[src/rtl/dmem_arbiter_pkg.sv]
// Shared encodings and defaults for the data-memory arbiter.
// The latency-counter width covers MEM_LAT and STARVE_MAX up to 15.
package dmem_arbiter_pkg;

    localparam int DEF_ADDR_W     = 32;
    localparam int DEF_DATA_W     = 32;
    localparam int DEF_MEM_LAT    = 2;
    localparam int DEF_STARVE_MAX = 4;
    localparam int CNT_W          = 4;

    typedef enum logic [1:0] {
        IDLE   = 2'd0,
        ACCESS = 2'd1,
        DONE   = 2'd2
    } state_t;

    typedef enum logic {
        CORE = 1'b0,
        LDR  = 1'b1
    } owner_t;

endpackage

[src/rtl/dmem_lat_counter.sv]
// Access-latency down-counter: load arms it with MEM_LAT-1, and last flags
// the final cycle of the memory access.
module dmem_lat_counter
    import dmem_arbiter_pkg::*;
#(
    parameter int MEM_LAT = DEF_MEM_LAT
) (
    input  logic clk,
    input  logic rst_n,
    input  logic load,
    output logic last
);

    logic [CNT_W-1:0] cnt;

    always_ff @(posedge clk or negedge rst_n) begin
        if (!rst_n)            cnt <= '0;
        else if (load)         cnt <= CNT_W'(MEM_LAT - 1);
        else if (cnt != '0)    cnt <= cnt - 1'b1;
    end

    assign last = (cnt == '0);

endmodule

[src/rtl/dmem_arbiter.sv]
// Arbitrates the single data-memory port between the core MEM stage and a
// loader/debug port; the loader wins after STARVE_MAX contended core grants.
module dmem_arbiter
    import dmem_arbiter_pkg::*;
#(
    parameter int ADDR_W     = DEF_ADDR_W,
    parameter int DATA_W     = DEF_DATA_W,
    parameter int MEM_LAT    = DEF_MEM_LAT,
    parameter int STARVE_MAX = DEF_STARVE_MAX
) (
    input  logic              clk,
    input  logic              rst_n,
    input  logic              core_rd,
    input  logic              core_wr,
    input  logic [ADDR_W-1:0] core_addr,
    input  logic [DATA_W-1:0] core_wdata,
    output logic [DATA_W-1:0] core_rdata,
    output logic              core_stall,
    input  logic              ldr_req,
    input  logic              ldr_we,
    input  logic [ADDR_W-1:0] ldr_addr,
    input  logic [DATA_W-1:0] ldr_wdata,
    output logic              ldr_ack,
    output logic [DATA_W-1:0] ldr_rdata,
    output logic              mem_en,
    output logic              mem_we,
    output logic [ADDR_W-1:0] mem_addr,
    output logic [DATA_W-1:0] mem_wdata,
    input  logic [DATA_W-1:0] mem_rdata
);

    state_t            state, state_nxt;
    owner_t            owner;
    logic [ADDR_W-1:0] addr_q;
    logic [DATA_W-1:0] wdata_q;
    logic              we_q;
    logic [CNT_W-1:0]  starve_cnt;
    logic              core_req, grant_core, grant_ldr, lat_last;

    assign core_req   = core_rd | core_wr;
    assign grant_core = (state == IDLE) && core_req &&
                        !(ldr_req && (starve_cnt == CNT_W'(STARVE_MAX)));
    assign grant_ldr  = (state == IDLE) && ldr_req && !grant_core;

    dmem_lat_counter #(.MEM_LAT(MEM_LAT)) u_lat (
        .clk   (clk),
        .rst_n (rst_n),
        .load  (grant_core | grant_ldr),
        .last  (lat_last)
    );

    always_ff @(posedge clk or negedge rst_n) begin
        if (!rst_n) state <= IDLE;
        else        state <= state_nxt;
    end

    always_comb begin
        state_nxt = state;
        mem_en    = 1'b0;
        mem_we    = 1'b0;
        ldr_ack   = 1'b0;
        // The core sees its release only in the DONE cycle of its own access.
        core_stall = core_req;
        case (state)
            IDLE: begin
                if (grant_core || grant_ldr) state_nxt = ACCESS;
            end
            ACCESS: begin
                mem_en = 1'b1;
                mem_we = we_q;
                if (lat_last) state_nxt = DONE;
            end
            DONE: begin
                state_nxt = IDLE;
                if (owner == CORE) core_stall = 1'b0;
                else               ldr_ack    = 1'b1;
            end
            default: state_nxt = IDLE;
        endcase
    end

    always_ff @(posedge clk or negedge rst_n) begin
        if (!rst_n) begin
            owner      <= CORE;
            addr_q     <= '0;
            wdata_q    <= '0;
            we_q       <= 1'b0;
            starve_cnt <= '0;
            core_rdata <= '0;
            ldr_rdata  <= '0;
        end else begin
            if (grant_core) begin
                owner   <= CORE;
                addr_q  <= core_addr;
                wdata_q <= core_wdata;
                we_q    <= core_wr;
                if (ldr_req && (starve_cnt != CNT_W'(STARVE_MAX)))
                    starve_cnt <= starve_cnt + 1'b1;
            end else if (grant_ldr) begin
                owner      <= LDR;
                addr_q     <= ldr_addr;
                wdata_q    <= ldr_wdata;
                we_q       <= ldr_we;
                starve_cnt <= '0;
            end
            if ((state == ACCESS) && lat_last) begin
                if (owner == CORE) core_rdata <= mem_rdata;
                else               ldr_rdata  <= mem_rdata;
            end
        end
    end

    assign mem_addr  = addr_q;
    assign mem_wdata = wdata_q;

endmodule

[config.mk]
export PLATFORM = asap7
export DESIGN_NAME = dmem_arbiter
export DESIGN_NICKNAME = d
export VERILOG_FILES = /design/src/rtl/dmem_arbiter_pkg.sv /design/src/rtl/dmem_lat_counter.sv /design/src/rtl/dmem_arbiter.sv
export SDC_FILE = /design/constraint.sdc
export NUM_CORES = 1
export LEC_CHECK = 0
export BUFFER_PORTS_ARGS = -buffer_cell BUFx2_ASAP7_75t_R
export CAP_MARGIN = 5
export CORE_ASPECT_RATIO = 1.25
export CORE_MARGIN = 1.2
export CORE_UTILIZATION = 50
export CORNER = BC
export DETAILED_ROUTE_END_ITERATION = 6
export GPL_ROUTABILITY_DRIVEN = 0
export PLACE_DENSITY = 0.88
export SETUP_SLACK_MARGIN = 5.0
export SLEW_MARGIN = 20
export SYNTH_ARGS = -nofsm -noshare
export SYNTH_HDL_FRONTEND = slang
export SYNTH_HIERARCHICAL = 1
export SYNTH_MINIMUM_KEEP_SIZE = 0
export SYNTH_SLANG_ARGS = --single-unit
[constraint.sdc]
# times in ps, capacitances in fF
create_clock -name clk -period 285 [get_ports clk]
set_clock_uncertainty 15 [all_clocks]
set_input_delay 57 -clock clk [delete_from_list [all_inputs] [get_ports clk]]
set_output_delay 57 -clock clk [all_outputs]
set_load 1 [all_outputs]
==> impl_metrics.csv, run 1 <==
group,metric,value,unit
worst_hold_path,worstHoldEndpoint,"ldr_rdata[17]",
worst_setup_path,rr_worst_depth,5,
floorplanning,rows,55,
clocking,clk_pin_slew,13,ps
routing,drt-pass1-iter-count,4,
power,leakage,63.69,nW
sta,fin_crit_sh,0.9637,
global_routing,grt_pass1_vias,8034,
floorplanning,dieArea,252.3,sq um
worst_setup_path,worstPathRequired,326,ps
layout,fill_cells,695,
floorplanning,core_region_area,178.0,sq um
logic_synthesis,netlist_instances,559,
routing,wl_per_cell,2.150,um
global_routing,grt_max_degree,72,
logic_synthesis,synth-seq-area-share,0.5848,
clocking,cts_tree,"built",
sta,post-route-min-period,274.6,ps
outcome,status,"finished clean",
global_routing,grt_pass1_wl,4.183,mm
floorplanning,initial_core_util,0.5097,
clocking,htree_levels,4,
power,ir_worst_vdd,7.825,mV
power,power.share.sequential,0.330,
layout,drive_above_1_share,0.5543,
routing,route.detailed.drc,0,
sta,finalHoldViolations,0,
clocking,cts_buffers,17,
routing,routed_wirelength,2.750,mm
global_routing,grt_usage,0.1318,
sta,tns,0,ps
clocking,clockRootBuffer,"BUFx4",
routing,drt_iter0_drc,239,
sta,final_max_slew_viol_count,0,
logic_synthesis,avgSynthCellArea,0.1623,sq um
sta,fin_hold_ws,7.758,ps
worst_hold_path,hold_depth,3,
floorplanning,die_y,17.46,um
clocking,cts_resized,0,
clocking,clkSinkCount,140,
layout,syn2layout_area_growth,51.40,%
worst_setup_path,crit_path_max_fanout,67,
routing,num_vias,8351,
worst_setup_path,r2r-start,"starve_cnt[0]",
worst_setup_path,worst_setup_path_end_kind,"register",
logic_synthesis,ys_types,27,
layout,n_antenna_cell,0,
worst_hold_path,min_from,"mem_rdata[17]",
global_routing,grt_overflow_total,0,
clocking,insertion_delay,62,ps
floorplanning,fp.dieW,14.45,um
sta,max_freq,3641,MHz
power,finalPower,4.582,mW
power,power_density,33350,nW/um^2
power,p_int,3.060,mW
layout,final_util,0.7717,
logic_synthesis,syn_area,90.75,sq um
sta,setup_violations,0,
place,dp_hpwl,1.808,mm
floorplanning,ioPinCount,298,
routing,vias_per_cell,6.529,
worst_setup_path,critical_path_arrival,315,ps
worst_setup_path,rrSetupSlack,10,ps
logic_synthesis,ys_ff_latch,140,
sta,grt_setup_unrepaired,"no",
worst_setup_path,worstReg2RegEnd,"mem_addr[2]",
layout,layout.nets,1323,
routing,antenna_left,0,
power,combPwrFrac,0.501,
power,swShare,0.3320,
clocking,clock_path_buffers,2,
job,cap_violations,0,
worst_setup_path,critPathKind,"register to register",
power,netSwitchingPower,1.521,mW
logic_synthesis,yosys_warnings,33,
worst_hold_path,hp-class,"input pin to register",
power,pwr-share-clk,0.169,
worst_setup_path,start_kind,"register",
sta,worst_pin_slew,167.2,ps
place,io_buffers,297,
sta,slew_headroom,0.4774,
[power by group through the flow]
stage / clock network, mW / registers [mW] / logic [mW]
5_1_grt: 0.799 / 1.53 / 2.39
2_1_floorplan: 0 / 1.49 / 1.42
4_1_cts: 0.774 / 1.50 / 2.23
3_5_place_dp: 0 / 1.52 / 1.94
3_3_place_gp: 0 / 1.51 / 1.91
6_report: 0.775 / 1.51 / 2.29
[layout make-up]
cell class | count | area [sq um] | share of cell area
timing repair buffer | 478 | 35.44 | 0.2580
clock inverter | 7 | 0.6124 | 0.004457
tie | 140 | 6.124 | 0.04457
tap | 110 | 3.208 | 0.02335
inverter | 143 | 6.269 | 0.04563
clock buffer | 24 | 4.680 | 0.03407
sequential | 140 | 53.07 | 0.3863
multi-input combinational | 237 | 27.98 | 0.2037
[critical path, cell delays in order (launching register included)]
cell         delay, ps
DFFASRHQNx1         55
INVx1               18
OR5x1               36
AND2x4              29
AO222x2             59
BUFx2               15
[sequential cells by signal, indices dropped and copies added (netlist names)]
| name | flops |
|---|---|
| mem_wdata | 32 |
| ldr_rdata | 32 |
| owner | 1 |
| core_rdata | 32 |
| u_lat/cnt | 4 |
| we_q | 1 |
| starve_cnt | 4 |
| state | 2 |
| mem_addr | 32 |
[how the worst max path moves through the flow]
stage / start / to / slack [ps] / cells after the start
finish: starve_cnt[0] / mem_addr[2] / 10 / 5
detailed placement: u_lat/cnt[1] / core_rdata[11] / 39 / 7
global placement: u_lat/cnt[1] / core_rdata[4] / 44 / 7
floorplan: u_lat/cnt[1] / core_rdata[10] / 53 / 8
CTS: state[0] / core_stall / 21 / 4
global route: starve_cnt[0] / mem_addr[2] / 6 / 5
[synthesized netlist by cell type]
master / number / area (sq um)
INVx1: 142 / 6.211
DFFASRHQNx1: 140 / 53.07
NAND2x1: 67 / 5.861
AO222x2: 65 / 11.37
OA21x2: 65 / 6.634
BUFx2: 27 / 1.968
AO21x1: 10 / 0.8748
BUFx6f: 9 / 1.312
AND3x1: 5 / 0.4374
AND5x1: 3 / 0.3499
AOI21x1: 3 / 0.3499
NOR2x1: 3 / 0.2624
OR3x1: 3 / 0.2624
AND4x1: 2 / 0.2041
OR4x1: 2 / 0.2041
TIEHIx1: 2 / 0.08748
AND2x2: 1 / 0.08748
AND2x4: 1 / 0.1458
AND3x2: 1 / 0.1021
AO221x1: 1 / 0.1458
BUFx3: 1 / 0.08748
INVx2: 1 / 0.05832
NAND3x1: 1 / 0.1604
NOR2x2: 1 / 0.1458
OA211x2: 1 / 0.1166
OR2x4: 1 / 0.1166
OR5x1: 1 / 0.1166
[placed cells by master (no fill, tap or decap), types with 5 or more instances in the layout]
cell / count
BUFx12: 5
BUFx2: 463
TIEHIx1: 140
INVx1: 142
BUFx6f: 6
AND3x1: 5
NAND2x1: 67
AO21x1: 10
BUFx10: 16
BUFx3: 11
OA21x2: 65
DFFASRHQNx1: 140
AO222x2: 65
[per-layer routing]
metal | share of wire | wire length [um] | global-route usage
M5 | 0.069 | 191 | 0.06097
M3 | 0.49 | 1353 | 0.2741
M7 | 0 | 0 | 0
M6 | 0 | 0 | 0
M4 | 0.16 | 453 | 0.06346
M2 | 0.27 | 751 | 0.2518
[cells by family after synthesis]
group / synth area share
AO/OA/AOI/OAI: 0.2148
AND/OR/NAND/NOR: 0.09319
buffers and inverters: 0.1062
flip-flops: 0.5848
other: 0.0009640
[timing repair]
item | CTS | global route
hold buffers | 165 | 0
setup buffers | 0 | 3
hold endpoints to repair | 132 | 0
endpoints found under the setup margin | 0 | 16
[stage by stage]
step	cell area, sq um	setup slack (ps)	cells
after floorplan	96.78	52.88	697
after global placement	119.7	44.19	1080
after detailed placement	119.7	39.36	1080
after CTS	137.1	20.83	1276
after global routing	137.4	5.661	1279
final	137.4	10.36	1279
(Power assumes the default switching activity.)
==> run 2, diff against run 1 <==
--- a/config.mk
+++ b/config.mk
@@ -7,13 +7,16 @@
 export LEC_CHECK = 0
 export BUFFER_PORTS_ARGS = -buffer_cell BUFx2_ASAP7_75t_R
 export CAP_MARGIN = 5
+export CELL_PAD_IN_SITES_DETAIL_PLACEMENT = 2
+export CELL_PAD_IN_SITES_GLOBAL_PLACEMENT = 2
 export CORE_ASPECT_RATIO = 1.25
 export CORE_MARGIN = 1.2
-export CORE_UTILIZATION = 50
+export CORE_UTILIZATION = 32
 export CORNER = BC
 export DETAILED_ROUTE_END_ITERATION = 6
 export GPL_ROUTABILITY_DRIVEN = 0
-export PLACE_DENSITY = 0.88
+export PLACE_DENSITY = 0.89
+export RECOVER_POWER = 25
 export SETUP_SLACK_MARGIN = 5.0
 export SLEW_MARGIN = 20
 export SYNTH_ARGS = -nofsm -noshare
==> run 2 against run 1 <==
Cell count increased by 2.2%. Sequential cell count unchanged. Die area increased by 47%. Worst hold slack got worse by 3.5 ps. Register-to-register slack got worse by 2 ps. Wire length increased by 43%. Non-clock buffer count unchanged. Clock-buffer cell count decreased by 2. Critical path depth increased by 1. Clock power decreased by 3.4%. Setup slack got worse by 2.5 ps. Combinational power increased by 4%. Largest cell class unchanged.
==> impl_metrics.csv, run 2 (synthesized netlist as in run 1, its figures left out) <==
group,metric,value,unit
clocking,postCtsSetupRepairBufs,0,
sta,finalHoldViolations,0,
worst_setup_path,cp_cell_sequence,"OA211x2 -> NOR2x2 -> AO21x1 -> BUFx6f -> AO222x2 -> BUFx2",
clocking,cts_buffers,17,
floorplanning,rows,69,
worst_setup_path,worstPathRequired,319,ps
power,p_int,3.019,mW
sta,final_max_slew_viol_count,0,
power,swShare,0.3537,
layout,syn2layout_area_growth,51.94,%
layout,multi_input_area,27.98,sq um
clocking,clk_pin_slew,13,ps
sta,max_freq,3608,MHz
power,ir_worst_vdd,7.228,mV
clocking,cts_resized,0,
routing,drt_iter0_drc,201,
sta,setup_ws,7.864,ps
routing,drt-pass1-iter-count,4,
power,pwr-share-clk,0.160,
global_routing,grt_overflow_total,0,
power,netSwitchingPower,1.652,mW
worst_setup_path,critPathKind,"register to register",
worst_setup_path,crit_buf_inv,2,
routing,dr_wl_m3,2.025,mm
routing,num_vias,8642,
global_routing,grt_pass1_wl,5.652,mm
place,place_ws,44.22,ps
routing,wl_m2,1.191,mm
floorplanning,core_region_area,279.7,sq um
routing,wl_per_cell,3.012,um
layout,final_cell_mix,"466 x BUFx2, 142 x INVx1, 140 x DFFASRHQNx1, 140 x TIEHIx1, 67 x NAND2x1",
layout,layout.cells.non_filler,1307,
layout,layout.nets,1323,
layout,drive_above_1_share,0.5543,
worst_setup_path,critical_path_arrival,311,ps
worst_setup_path,crit_path_max_fanout,65,
clocking,clockRootBuffer,"BUFx4",
clocking,clock_path_buffers,2,
floorplanning,fp.dieW,17.46,um
worst_setup_path,cpPeakStageDelay,62,ps
worst_setup_path,critPathSlowestCell,"DFFASRHQNx1",
clocking,htree_levels,4,
clocking,hold_buffers,163,
layout,mostFrequentLayoutCell,"BUFx2",
routing,route.detailed.drc,0,
layout,layout.cell_area.non_filler,137.9,sq um
sta,post-route-min-period,277.1,ps
routing,routed_wirelength,3.937,mm
power,leakage,63.04,nW
floorplanning,dieArea,370.7,sq um
worst_hold_path,hp-class,"input pin to register",
sta,slew_headroom,0.4236,
job,cap_violations,0,
sta,tns,0,ps
layout,ff_latch_area,53.07,sq um
place,dp_cells,1112,
global_routing,grt_max_degree,66,
clocking,cts_tree,"built",
place,io_buffers,297,
sta,worst_pin_slew,184.4,ps
routing,vias_per_cell,6.612,
outcome,status,"finished clean",
global_routing,grt_usage,0.1270,
power,combPwrFrac,0.512,
routing,antenna_left,0,
floorplanning,die_y,21.23,um
sta,setup_violations,0,
routing,m4_length,429,um
power,power_density,33870,nW/um^2
worst_setup_path,cp_top_family,"compound AO/OA/AOI/OAI gates",
floorplanning,ioPinCount,298,
layout,fill_cells,1903,
sta,fin_crit_sh,0.9724,
place,dp_hpwl,2.214,mm
power,power.share.sequential,0.328,
layout,n_antenna_cell,0,
sta,grt_setup_unrepaired,"no",
clocking,insertion_delay,64,ps
global_routing,grt_pass1_vias,8628,
layout,final_util,0.4930,
floorplanning,initial_core_util,0.3245,
place,placed_cell_area,121.1,sq um
worst_setup_path,start_kind,"register",
worst_setup_path,worst_setup_path_end_kind,"register",
clocking,clkSinkCount,140,
[run 2: worst min-delay path, stage by stage]
cell	delay, ps
BUFx2	10
BUFx2	13
OA21x2	16
[run 2: metal layers]
layer | share of wire | vias to the layer above | track usage
M5 | 0.074 | 0 | 0.05869
M4 | 0.11 | 212 | 0.05810
M1 | - | 2934 | -
M7 | 0 | - | 0
M2 | 0.30 | 4748 | 0.2271
M6 | 0 | 0 | 0
M3 | 0.51 | 748 | 0.2756
[run 2: per-stage QoR]
stage	power, mW	hold WS [ps]
floorplan	2.908	25.10
global placement	3.475	29.57
detailed placement	3.519	29.42
CTS	4.551	0.8102
global route	4.814	0.01314
finish	4.671	4.240
[run 2: layout make-up]
class / count / share of cell area
Clock buffer: 22 / 0.03077
Sequential cell: 140 / 0.3849
Multi-Input combinational cell: 237 / 0.2029
Tap cell: 138 / 0.02918
Tie cell: 140 / 0.04441
Timing Repair Buffer: 478 / 0.2570
Inverter: 143 / 0.04547
Clock inverter: 9 / 0.005393
[run 2: path summary, 6_finish.rpt]
path | startpoint | to | slack, ps | cells past startpoint
max in group asynchronous | rst_n | ldr_rdata[25] | 104 | 4
worst max-delay path | state[1] | mem_addr[2] | 8 | 6
min in group asynchronous | rst_n | ldr_rdata[5] | 16 | 3
worst min-delay path | mem_rdata[5] | core_rdata[5] | 4 | 3
worst min register to register | owner | owner | 31 | 1
worst max register to register | state[1] | mem_addr[2] | 8 | 6
[run 2: power by group through the flow]
| stage | clock network (mW) | logic [mW] | registers (mW) |
|---|---|---|---|
| finish | 0.749 | 2.39 | 1.53 |
| global route | 0.779 | 2.49 | 1.55 |
| CTS | 0.745 | 2.30 | 1.50 |
| detailed placement | 0 | 2.00 | 1.52 |
| global placement | 0 | 1.97 | 1.51 |
| floorplan | 0 | 1.42 | 1.49 |
==> run 3, diff against run 2 <==
--- a/config.mk
+++ b/config.mk
@@ -5,6 +5,7 @@
 export SDC_FILE = /design/constraint.sdc
 export NUM_CORES = 1
 export LEC_CHECK = 0
+export ABC_AREA = 1
 export BUFFER_PORTS_ARGS = -buffer_cell BUFx2_ASAP7_75t_R
 export CAP_MARGIN = 5
 export CELL_PAD_IN_SITES_DETAIL_PLACEMENT = 2
@@ -15,7 +16,7 @@
 export CORNER = BC
 export DETAILED_ROUTE_END_ITERATION = 6
 export GPL_ROUTABILITY_DRIVEN = 0
-export PLACE_DENSITY = 0.89
+export PLACE_DENSITY_LB_ADDON = 0.1
 export RECOVER_POWER = 25
 export SETUP_SLACK_MARGIN = 5.0
 export SLEW_MARGIN = 20
==> constraint.sdc (replaced) <==
# times in ps, capacitances in fF
create_clock -name clk -period 255 [get_ports clk]
set_clock_uncertainty 15 [all_clocks]
set_input_delay 51 -clock clk [delete_from_list [all_inputs] [get_ports clk]]
set_output_delay 51 -clock clk [all_outputs]
set_load 1 [all_outputs]
==> run 3 against run 2 <==
Global-route usage shrank 2.7 points. Critical path type is now register to output pin. Clock power grew 12%. Via count grew 10%. Synthesized area grew 23%. Register-to-register slack gained 9 ps. Die area grew 20%. Critical path depth shrank 2. Non-clock buffer count grew 106. Critical endpoint is now core_stall. Largest cell class unchanged. Cell area grew 21%. Sequential share of layout area shrank 6.6 points. Sequential power grew 22%. Cell count grew 29%.
==> impl_metrics.csv, run 3 <==
group,metric,value,unit
outcome,status,"finished clean",
global_routing,grt_usage,0.1001,
layout,layout.cells.non_filler,1690,
routing,drt-pass1-iter-count,4,
logic_synthesis,synth_simple_gate_area_share,0.2844,
routing,m4_length,389,um
logic_synthesis,synth_adder_area_share,0,
logic_synthesis,ys_ff_latch,140,
layout,layout.nets,1692,
power,leakage,86.25,nW
place,dp_cells,1397,
routing,antenna_left,0,
global_routing,use_m2,0.2022,
logic_synthesis,synth_top_cell_by_area,"DFFASRHQNx1",
layout,drive_above_1_share,0.4928,
global_routing,grt_pass1_vias,10050,
place,dp_hpwl,2.403,mm
routing,wl_m2,1.333,mm
clocking,clk_pin_slew,11,ps
worst_hold_path,hp-class,"input pin to register",
global_routing,use_m4,0.05475,
floorplanning,core_region_area,340.2,sq um
power,ir_worst_vdd,11.77,mV
routing,drt_iter0_drc,160,
sta,finalHoldViolations,0,
global_routing,grt_pass1_wl,5.528,mm
job,cap_violations,0,
layout,final_cell_mix,"566 x BUFx2, 204 x NAND2x1, 141 x INVx1, 140 x DFFASRHQNx1, 140 x TIEHIx1",
clocking,htree_levels,4,
sta,setup_violations,0,
logic_synthesis,yosysMostFrequentCell,"NAND2x1",
routing,wl_per_cell,2.114,um
global_routing,use_m3,0.2006,
global_routing,top_usage_layer,"M2",
clocking,clockRootBuffer,"BUFx4",
worst_setup_path,critical_path_arrival,175,ps
clocking,cts_buffers,17,
worst_setup_path,start_kind,"register",
logic_synthesis,synth_comb_area_leader,"simple AND/OR/NAND/NOR gates",
power,power_density,36540,nW/um^2
layout,syn2layout_area_growth,49.67,%
layout,mostFrequentLayoutCell,"BUFx2",
sta,slew_headroom,0.6767,
place,io_buffers,297,
floorplanning,initial_core_util,0.3268,
logic_synthesis,syn_area,111.2,sq um
sta,post-route-min-period,240.6,ps
sta,worst_pin_slew,103.5,ps
floorplanning,die_y,23.24,um
routing,vias_per_cell,5.630,
sta,fin_crit_sh,0.9437,
routing,num_vias,9515,
floorplanning,ioPinCount,298,
floorplanning,fp.dieW,19.07,um
logic_synthesis,synth_compound_area_frac,0.1407,
floorplanning,rows,76,
logic_synthesis,async_flop_share,1.000,
logic_synthesis,synth.area.top_cells,"DFFASRHQNx1 48%, NAND2x1 16%, AOI21x1 7.2%",
worst_setup_path,critPathKind,"register to output pin",
routing,dr_wl_m3,1.689,mm
worst_setup_path,worstPathRequired,189,ps
logic_synthesis,synth_top_area_frac,0.4773,
sta,max_freq,4156,MHz
layout,fill_cells,2517,
clocking,cts_tree,"built",
sta,grt_setup_unrepaired,"no",
worst_setup_path,worst_setup_path_end_kind,"output pin",
sta,final_max_slew_viol_count,0,
clocking,clkSinkCount,140,
logic_synthesis,ys_types,21,
logic_synthesis,synth_xor_area_frac,0.002885,
layout,n_antenna_cell,0,
worst_setup_path,crit_path_max_fanout,3,
routing,routed_wirelength,3.573,mm
global_routing,grt_overflow_total,0,
global_routing,grt_max_degree,67,
logic_synthesis,synth_ff_type,"DFFASRHQNx1",
logic_synthesis,synth-seq-area-share,0.4773,
sta,tns,0,ps
clocking,clock_path_buffers,2,
logic_synthesis,synth_commonest_cells,"204 x NAND2x1, 142 x INVx1, 140 x DFFASRHQNx1",
sta,fin_hold_ws,7.391,ps
routing,route.detailed.drc,0,
clocking,insertion_delay,63,ps
logic_synthesis,yosys_warnings,33,
logic_synthesis,avgSynthCellArea,0.1346,sq um
logic_synthesis,netlist_instances,826,
floorplanning,dieArea,443.2,sq um
-- run 3: cell types whose count changed in the layout (fill, tap and decap cells not counted), moves of 5 or more --
cell | previous run | this run
AO21x1 | 10 | 2
NOR2x1 | 3 | 72
BUFx2 | 466 | 566
OAI21x1 | 0 | 5
AND2x2 | 1 | 66
AO222x2 | 65 | 0
AOI21x1 | 3 | 69
NAND2x1 | 67 | 204
-- run 3: logic make-up after synthesis --
group           count (synthesis)
buf+inv                       185
simple gates                  354
flops                         140
xor+xnor                        2
compound gates                143
other cells                     2
-- run 3: path summary, 6_finish.rpt --
kind	startpoint	endpoint	slack [ps]	cells past startpoint
hold / removal	ldr_req	starve_cnt[2]	7	4
setup reg to reg	u_lat/cnt[0]	core_rdata[9]	17	6
setup / recovery	state[1]	core_stall	14	4
min in group asynchronous	rst_n	mem_wdata[19]	14	3
hold reg to reg	core_rdata[9]	core_rdata[9]	33	2
max in group asynchronous	rst_n	ldr_rdata[5]	174	3
-- run 3: critical path, stage by stage (launching register included) --
cell	delay [ps]
DFFASRHQNx1	46
INVx1	16
AND3x1	24
NOR2x1	8
BUFx2	17
-- run 3: repair_timing --
action	in CTS	in global routing
pin swaps	0	1
setup buffers	1	0
endpoints found under the setup margin	1	2
endpoints found under the hold margin	156	0
hold buffers	261	0
gates resized for setup	0	1
-- run 3: stage by stage --
stage | utilization | total power [mW] | worst slack, ps | area (sq um)
finish | 0.4892 | 6.080 | 14.36 | 166.4
global route | 0.4892 | 6.357 | 5.171 | 166.4
CTS | 0.4898 | 6.086 | 8.278 | 166.6
detailed placement | 0.4189 | 4.842 | 26.26 | 142.5
global placement | 0.4189 | 4.810 | 27.79 | 142.5
floorplan | - | 4.060 | 33.28 | 117.2
-- run 3: final cells by class --
class                      instances  area (sq um)  area share
clock buffer                      23         4.330     0.02602
timing repair buffer             584         43.86      0.2635
inverter                         144         6.342     0.03811
clock inverter                     8        0.6707    0.004030
sequential                       140         53.07      0.3189
multi-input combinational        499         47.59      0.2860
tap                              152         4.432     0.02663
tie                              140         6.124     0.03680
-- run 3: power breakdown --
part / internal, mW / leakage, nW / switching (mW) / total, mW
combinational: 1.69 / 65.0 / 1.70 / 3.39
sequential: 1.51 / 16.8 / 0.352 / 1.86
clock: 0.486 / 4.54 / 0.350 / 0.836
total: 3.68 / 86.3 / 2.40 / 6.08
-- run 3: routing by layer --
metal,vias to the layer above,share of wire
M7,-,0
M6,0,0
M5,0,0.045
M4,134,0.11
M3,504,0.47
M2,5166,0.37
M1,3711,-
